[src/rtl/mips_pkg.sv]
// Shared MIPS front-end encodings: branch/jump type codes, default vectors
// and the PC unit's two-state type.
package mips_pkg;

  localparam logic [2:0] BR_NONE = 3'd0;
  localparam logic [2:0] BR_BEQ  = 3'd1;
  localparam logic [2:0] BR_BNE  = 3'd2;
  localparam logic [2:0] BR_BLEZ = 3'd3;
  localparam logic [2:0] BR_BGTZ = 3'd4;
  localparam logic [2:0] BR_BLTZ = 3'd5;
  localparam logic [2:0] BR_BGEZ = 3'd6;

  localparam logic [1:0] J_NONE = 2'd0;
  localparam logic [1:0] J_IDX  = 2'd1;
  localparam logic [1:0] J_REG  = 2'd2;

  localparam logic [31:0] RESET_PC_DEF = 32'h0000_3000;
  localparam logic [31:0] EXC_VEC_DEF  = 32'h0000_4180;

  typedef logic pc_state_t;
  localparam pc_state_t ST_IDLE = 1'b0;
  localparam pc_state_t ST_PEND = 1'b1;

endpackage

[src/rtl/branch_cmp.sv]
// Signed branch-condition evaluator for the six MIPS conditional branches;
// reserved and none encodings never report taken.
module branch_cmp
  import mips_pkg::*;
(
  input  logic [2:0]  br_type,
  input  logic [31:0] rs_val,
  input  logic [31:0] rt_val,
  output logic        taken
);

  logic rs_zero;
  logic rs_neg;

  always_comb begin
    rs_zero = (rs_val == 32'd0);
    rs_neg  = rs_val[31];
    taken   = 1'b0;
    case (br_type)
      BR_BEQ:  taken = (rs_val == rt_val);
      BR_BNE:  taken = (rs_val != rt_val);
      BR_BLEZ: taken = rs_neg | rs_zero;
      BR_BGTZ: taken = !rs_neg && !rs_zero;
      BR_BLTZ: taken = rs_neg;
      BR_BGEZ: taken = !rs_neg;
      default: taken = 1'b0;
    endcase
  end

endmodule

[src/rtl/pc_next_unit.sv]
// Program counter and next-PC selection: branches, jumps, exception entry/eret,
// and a one-deep redirect buffer while fetch stalls. Optional: PC_ALIGN_CHK_EN.
module pc_next_unit
  import mips_pkg::*;
#(
  parameter int unsigned ADDR_W   = 32,
  parameter logic [31:0] RESET_PC = RESET_PC_DEF,
  parameter logic [31:0] EXC_VEC  = EXC_VEC_DEF
) (
  input  logic              clk,
  input  logic              reset,
  input  logic              if_ready,
  input  logic              d_valid,
  input  logic [ADDR_W-1:0] pc_d,
  input  logic [2:0]        br_type,
  input  logic [1:0]        j_type,
  input  logic [31:0]       rs_val,
  input  logic [31:0]       rt_val,
  input  logic [15:0]       imm16,
  input  logic [25:0]       index,
  input  logic              exc_req,
  input  logic              eret,
  input  logic [ADDR_W-1:0] epc,
  output logic [ADDR_W-1:0] pc,
  output logic [ADDR_W-1:0] pc4,
  output logic [ADDR_W-1:0] link_addr,
`ifdef PC_ALIGN_CHK_EN
  output logic              misalign,
`endif
  output logic              redirect
);

  localparam int unsigned AW = ADDR_W;

  pc_state_t         state, state_nxt;
  logic [AW-1:0]     pend_tgt, pend_nxt;
  logic [AW-1:0]     pc_nxt;
  logic [AW-1:0]     br_tgt, j_tgt, tgt;
  logic              br_taken;

  branch_cmp u_branch_cmp (
    .br_type (br_type),
    .rs_val  (rs_val),
    .rt_val  (rt_val),
    .taken   (br_taken)
  );

  // Redirect qualification and target; a valid jump type overrides any branch.
  always_comb begin
    br_tgt    = pc_d + AW'(4) + AW'({{14{imm16[15]}}, imm16, 2'b00});
    j_tgt     = {pc_d[AW-1:28], index, 2'b00};
    link_addr = pc_d + AW'(8);
    redirect  = 1'b0;
    tgt       = br_tgt;
    if (d_valid) begin
      if (j_type == J_IDX) begin
        redirect = 1'b1;
        tgt      = j_tgt;
      end else if (j_type == J_REG) begin
        redirect = 1'b1;
        tgt      = rs_val[AW-1:0];
      end else begin
        redirect = br_taken;
      end
    end
  end

  // Next-state / next-PC selection.
  always_comb begin
    state_nxt = state;
    pc_nxt    = pc;
    pend_nxt  = pend_tgt;
    if (exc_req) begin
      pc_nxt    = AW'(EXC_VEC);
      state_nxt = ST_IDLE;
      pend_nxt  = '0;
    end else if (eret) begin
      pc_nxt    = epc;
      state_nxt = ST_IDLE;
      pend_nxt  = '0;
    end else begin
      case (state)
        ST_PEND: begin
          if (if_ready) begin
            pc_nxt    = pend_tgt;
            state_nxt = ST_IDLE;
          end else if (redirect) begin
            pend_nxt = tgt;
          end
        end
        default: begin
          if (if_ready) begin
            pc_nxt = redirect ? tgt : pc + AW'(4);
          end else if (redirect) begin
            pend_nxt  = tgt;
            state_nxt = ST_PEND;
          end
        end
      endcase
    end
  end

  always_ff @(posedge clk) begin
    if (reset) begin
      state    <= ST_IDLE;
      pc       <= AW'(RESET_PC);
      pc4      <= AW'(RESET_PC) + AW'(4);
      pend_tgt <= '0;
`ifdef PC_ALIGN_CHK_EN
      misalign <= 1'b0;
`endif
    end else begin
      state    <= state_nxt;
      pc       <= pc_nxt;
      pc4      <= pc_nxt + AW'(4);
      pend_tgt <= pend_nxt;
`ifdef PC_ALIGN_CHK_EN
      misalign <= |pc_nxt[1:0];
`endif
    end
  end

endmodule

[config.mk]
export PLATFORM = ihp-sg13g2
export DESIGN_NAME = pc_next_unit
export DESIGN_NICKNAME = d
export VERILOG_FILES = /design/src/rtl/mips_pkg.sv /design/src/rtl/branch_cmp.sv /design/src/rtl/pc_next_unit.sv
export SDC_FILE = /design/constraint.sdc
export NUM_CORES = 1
export LEC_CHECK = 0
export BUFFER_PORTS_ARGS = -buffer_cell sg13g2_buf_2
export CAP_MARGIN = 20
export CORE_MARGIN = 25
export CORE_UTILIZATION = 50
export DETAILED_ROUTE_END_ITERATION = 6
export MAX_ROUTING_LAYER = Metal4
export PLACE_DENSITY = 0.74
export SYNTH_ARGS = -nofsm -noshare
export SYNTH_HDL_FRONTEND = slang
export SYNTH_HIERARCHICAL = 1
export SYNTH_SLANG_ARGS = --single-unit
[constraint.sdc]
create_clock -name clk -period 3.7 [get_ports clk]
set_input_delay 0.37 -clock clk [delete_from_list [all_inputs] [get_ports clk]]
set_output_delay 0.37 -clock clk [all_outputs]
set_load 0.01 [all_outputs]
==> out/results.txt, run 1 <==
leakage - 1013 nW
clk buf depth - 2
vias per cell - 6.529
internal power consumption - 2.385 mW
period utilization - 91.98%
PwrDens - 140.7 nW/µm²
share of cells above drive strength 1 - 16.28%
Synth warnings - 4
Worst Path Required - 3870 ps
core area - 37660 µm²
Slew HR - 80.64%
#FFs+latches synth - 95
Worst Reg-to-Reg Cells - 13
fin area - 22860 µm²
crit start category - input pin
n_taps - 0
Die Wd - 246.1 µm
share of total power in combinational logic - 24.4%
hold path depth - 3
setup_tns - 0 ps
count of endpoints failing hold in the final timing report - 0
Detailed Place HPWL - 51200 µm
clk_skew - 8.813 ps
R2R Path Start - pc[3]
Tot Pwr - 3.216 mW
Final Slew Violations - 0
Net Sw Frac - 25.82%
clk slew on worst S/H paths - 30 ps
Max Cap Violations - 0
Worst Min Path Start - epc[1]
Synth Flop Type - dfrbpq_1
Syn Std Cell Area - 19240 µm²
CP cell instances - buf_2, xnor2_1, nand4_1, buf_1, nor4_2, and3_1, nor4_2, buf_2, o21ai_1, buf_4, buf_1, nor3_1, a221oi_1, nand3b_1, or4_1, nor4_2, and4_1, nand4_1, buf_1, nor4_2, nand3_1, a21oi_1
CP Max Fanout - 6
Clk pwr share - 30.0%
post-route ant nets - 0
Post-CTS Setup Bufs - 0
leading cell type in the layout, fill and taps excluded - buf_2
H-tree levels - 4
reg2reg end - pc4[31]
Initial Util - 51.08%
grt total ovfl - 0
die area - 60590 µm²
max incr delay on CP - 230 ps
R2R Setup Slk - 760 ps
Tmin final - 3403 ps
Worst Path Arrival - 3580 ps
Die H - 246.1 µm
Ant. Diodes - 0
Hold Path Class - input pin to flop
critical path's slowest cell - nor4_2
unrepaired setup endpoints after global routing - false
fmax - 0.2938 GHz
Root Driver - buf_8
Clock Latency Late Sink - 300 ps
# rows - 51
Residual DRC - 0
DR pass1 iterations - 5
status - complete, but fails checks
CP endpoint kind - flop
final-layout fill cell count - 2214
vias in the first global route - 12.52k
Min Hold Slack - 259.9 ps
final-report setup violation count - 0
sequential area share after synthesis - 24.20%
Synth Instances - 1578
commonest non-fill, non-tap cells in the layout - buf_2, nor2_1, nand2_1, a21oi_1
final WL - 59950 µm
Setup CP Type - input pin to flop
Flop pwr share - 45.5%
CTS Buf Count - 17
crit-path most repeated cell - nor4_2
max-fanout violation count - 1
Worst Max-Slew Pin Slew - 485.5 ps
cts hold-fix bufs - 0
initial antenna violation count - 0
Area after DPL - 22100 µm²
DR vias - 12.71k
I/O Buffers - 277
GPL Wtd Cong - 0.7873
largest net degree at the start of global routing - 17
CTS tree - built
drt wl/cell - 30.79 µm
total clock sinks - 95
Synth Area per Inst - 12.19 µm²
Final Net Count - 2129
post-cts resize count - 0
failing checks - max-fanout violations
area delta synth->final - 18.83%
Unique masters post-synth - 37
switching power - 830.3 µW
VDD IR-drop max - 4061 µV
Ports - 278
hold worst-path end - pc[1]
Overall Global Routing Usage - 17.45%
first-pass GRT wire length - 88600 µm
Starting DRT DRC Count - 1109
-- registers in the layout, summed over array words and instances (netlist names) --
| signal | count |
|---|---|
| pc | 32 |
| pc4 | 30 |
| pend_tgt | 32 |
| state | 1 |
-- logic make-up after synthesis --
| logic type | Yosys count | synth area share (%) |
|---|---|---|
| other cells | 1 | 0.03773 |
| mux | 10 | 0.9433 |
| compound gates | 390 | 21.03 |
| xor+xnor | 156 | 11.77 |
| flops | 95 | 24.20 |
| buf+inv | 217 | 8.660 |
| simple gates | 709 | 33.36 |
-- synth_stat cells (31+ instances only) --
cell / n / share of area [%]
a221oi_1: 53 / 4.0
a21o_1: 36 / 2.4
nand4_1: 40 / 2.3
nand3_1: 65 / 3.1
xor2_1: 31 / 2.3
o21ai_1: 125 / 5.9
nand2b_1: 43 / 2.0
nor3_1: 54 / 2.5
nor2_1: 171 / 6.5
buf_1: 104 / 3.9
a21oi_1: 127 / 6.0
xnor2_1: 125 / 9.4
nor2b_1: 31 / 1.5
inv_1: 66 / 1.9
nand2_1: 127 / 4.8
and2_1: 48 / 2.3
a22oi_1: 49 / 2.8
dfrbpq_1: 95 / 24
-- through the flow --
stage / cells / util, % / setup WS, ps
after floorplan: 1672 / - / 520.2
after global placement: 1929 / 58.69 / 54.11
after detailed placement: 1929 / 58.69 / -0.5858
after CTS: 1947 / 60.69 / 327.2
after global routing: 1947 / 60.69 / 26.53
final: 1947 / 60.69 / 296.6
-- power groups by stage --
| stage | logic (mW) | registers [mW] | clock network (mW) |
|---|---|---|---|
| 3_3_place_gp | 0.751 | 1.48 | 0 |
| 4_1_cts | 0.766 | 1.46 | 0.979 |
| 5_1_grt | 0.854 | 1.47 | 1.02 |
| 3_5_place_dp | 0.763 | 1.48 | 0 |
| 6_report | 0.785 | 1.46 | 0.966 |
| 2_1_floorplan | 0.482 | 1.47 | 0 |
-- metal layers --
layer / up-vias / wire length (µm) / track usage, %
Metal1: 6209 / - / -
Metal5: - / 0 / -
Metal3: 572 / 29520 / 22.02
Metal4: 0 / 4100 / 0.5427
Metal2: 5930 / 26330 / 28.59
-- layout make-up --
| type | instances | area (µm²) | share of cell area (%) |
|---|---|---|---|
| inverter | 67 | 377.4 | 1.651 |
| tie | 95 | 689.5 | 3.016 |
| clock inverter | 1 | 5.443 | 0.02381 |
| clock buffer | 17 | 749.3 | 3.278 |
| sequential | 95 | 4654 | 20.36 |
| multi-input combinational | 1265 | 12910 | 56.48 |
| timing repair buffer | 407 | 3473 | 15.19 |
-- worst max path at each step --
stage,end,slack (ps),startpoint
after floorplan,pc4[31],520,rs_val[22]
after CTS,pc4[27],330,rs_val[27]
after global placement,pc4[31],50,rs_val[27]
final,pc4[27],300,rs_val[12]
after detailed placement,pc4[27],-0.6,rs_val[27]
after global routing,pc4[27],30,rs_val[27]
-- critical path: cells and delay by family --
kind                      cells  cell delay, ps
AOI/OAI and AO/OA             3             410
xor gates and xnor gates      1             120
buffers and inverters         6             810
and+or+nand+nor              12            1880
Power figures use the tool's default switching activity.
==> run 2, diff against run 1 <==
--- a/config.mk
+++ b/config.mk
@@ -7,6 +7,7 @@
 export LEC_CHECK = 0
 export BUFFER_PORTS_ARGS = -buffer_cell sg13g2_buf_2
 export CAP_MARGIN = 20
+export CORE_ASPECT_RATIO = 0.5
 export CORE_MARGIN = 25
 export CORE_UTILIZATION = 50
 export DETAILED_ROUTE_END_ITERATION = 6
==> run 2 against run 1 <==
The run still ends with max-fanout violations unresolved. Core utilization decreased by 0.054 points. Die area up 2.0%. Worst setup slack got worse by 2.0 ps. Flip-flop and latch count stayed put. Largest power group unchanged. Cell area down 0.19%. Non-clock buffer count shrank 4.
==> out/results.txt, run 2 (synthesis results as in run 1) <==
Overall Global Routing Usage - 17.05%
final WL - 60200 µm
CP endpoint kind - flop
first-pass GRT wire length - 87810 µm
largest net degree at the start of global routing - 17
Final Slew Violations - 0
critical path's slowest cell - nor4_1
DRT Metal2 WL - 28190 µm
crit start category - input pin
internal power consumption - 2.384 mW
share of cells above drive strength 1 - 16.06%
Worst Max-Slew Pin Slew - 495.5 ps
biggest regs - pc: 32 flops, pend_tgt: 32 flops, pc4: 30 flops
PwrDens - 141.5 nW/µm²
cts hold-fix bufs - 0
grt total ovfl - 0
DR pass1 iterations - 5
max incr delay on CP - 270 ps
Min Hold Slack - 269.7 ps
CP cell instances - buf_2, nor4_1, nand4_1, or4_1, o21ai_1, nor4_2, o21ai_1, buf_2, nor3_1, a221oi_1, nand3b_1, or4_1, nor4_2, and4_1, nand4_1, buf_1, nor4_2, nand3_1, a21oi_1
DR vias - 12.41k
CTS tree - built
failing checks - max-fanout violations
Die H - 188.7 µm
Clk pwr share - 29.8%
final-report setup violation count - 0
Net Sw Frac - 26.12%
Residual DRC - 0
GPL Wtd Cong - 0.7108
Ports - 278
hold path depth - 3
post-route ant nets - 0
Detailed Place HPWL - 51740 µm
VDD IR-drop max - 6310 µV
Root Driver - buf_8
switching power - 843.0 µW
Post-CTS Setup Bufs - 0
WL Metal4 - 3295 µm
status - complete, but fails checks
multi-input combinational cell area - 12910 µm²
leakage - 1001 nW
Hold Path Class - input pin to flop
core area - 37620 µm²
I/O Buffers - 277
Ant. Diodes - 0
period utilization - 92.04%
WP depth - 19
CP Max Fanout - 7
unrepaired setup endpoints after global routing - false
Starting DRT DRC Count - 890
Max Cap Violations - 0
Worst Reg-to-Reg Cells - 13
H-tree levels - 4
Worst Path Required - 3880 ps
commonest non-fill, non-tap cells in the layout - buf_2, nor2_1, nand2_1, a21oi_1
Tmin final - 3405 ps
DR WL Metal3 - 28710 µm
Clock Latency Late Sink - 300 ps
Initial Util - 51.13%
total clock sinks - 95
setup_tns - 0 ps
Worst Min Path Start - epc[1]
clk slew on worst S/H paths - 30 ps
n_taps - 0
Final Net Count - 2125
initial antenna violation count - 0
WP buf/inv - 3
leading cell type in the layout, fill and taps excluded - buf_2
max-fanout violation count - 1
R2R Path Start - pc[4]
clk buf depth - 2
vias in the first global route - 12.20k
CP startpoint - rs_val[7]
clk_skew - 12.37 ps
share of total power in combinational logic - 24.8%
FF+latch area - 4654 µm²
# rows - 36
Top Family by Delay on Critical Path - simple AND/OR/NAND/NOR gates
final-layout fill cell count - 2253
fmax - 0.2937 GHz
Worst Path Arrival - 3580 ps
Die Wd - 327.4 µm
Setup CP Type - input pin to flop
Slew HR - 80.24%
Flop pwr share - 45.4%
count of endpoints failing hold in the final timing report - 0
area delta synth->final - 18.60%
drt wl/cell - 30.98 µm
crit-path most repeated cell - nor4_2
die area - 61780 µm²
post-cts resize count - 0
CTS Buf Count - 17
vias per cell - 6.385
-- run 2: metrics by stage --
step	cells	cell area [µm²]	power, mW	worst slack, ps	utilization (%)
after global placement	1925	22060	2.243	155.7	58.63
after floorplan	1672	19920	1.957	520.2	-
after CTS	1943	22810	3.212	355.1	60.64
final	1943	22810	3.228	294.6	60.64
after detailed placement	1925	22060	2.249	54.43	58.63
after global routing	1943	22810	3.344	59.58	60.64
-- run 2: power by group through the flow --
stage | logic [mW] | registers (mW) | clock network, mW
3_3_place_gp | 0.766 | 1.48 | 0
2_1_floorplan | 0.482 | 1.47 | 0
6_report | 0.800 | 1.47 | 0.962
4_1_cts | 0.776 | 1.46 | 0.971
5_1_grt | 0.866 | 1.47 | 1.01
3_5_place_dp | 0.772 | 1.48 | 0
-- run 2: area by class of cell --
| type | instances | share of cell area (%) |
|---|---|---|
| Clock buffer | 17 | 3.285 |
| Clock inverter | 1 | 0.02386 |
| Inverter | 67 | 1.654 |
| Multi-Input combinational cell | 1265 | 56.58 |
| Sequential cell | 95 | 20.40 |
| Tie cell | 95 | 3.022 |
| Timing Repair Buffer | 403 | 15.03 |
-- run 2: worst paths after layout --
kind | slack (ps) | endpoint
setup / recovery | 290 | pc4[27]
hold / removal | 270 | pc[1]
setup reg to reg | 690 | pc4[31]
hold reg to reg | 300 | pend_tgt[2]
-- run 2: tightest hold or removal path, stage by stage --
cell	delay, ps
buf_2	60
nor2_1	60
nor4_1	40
-- run 2: routing by layer --
layer	vias up	global-route usage (%)	share of wire (%)
Metal5	-	-	0
Metal4	0	0.3228	5.5
Metal3	495	21.47	48
Metal1	6202	-	-
Metal2	5709	28.20	47
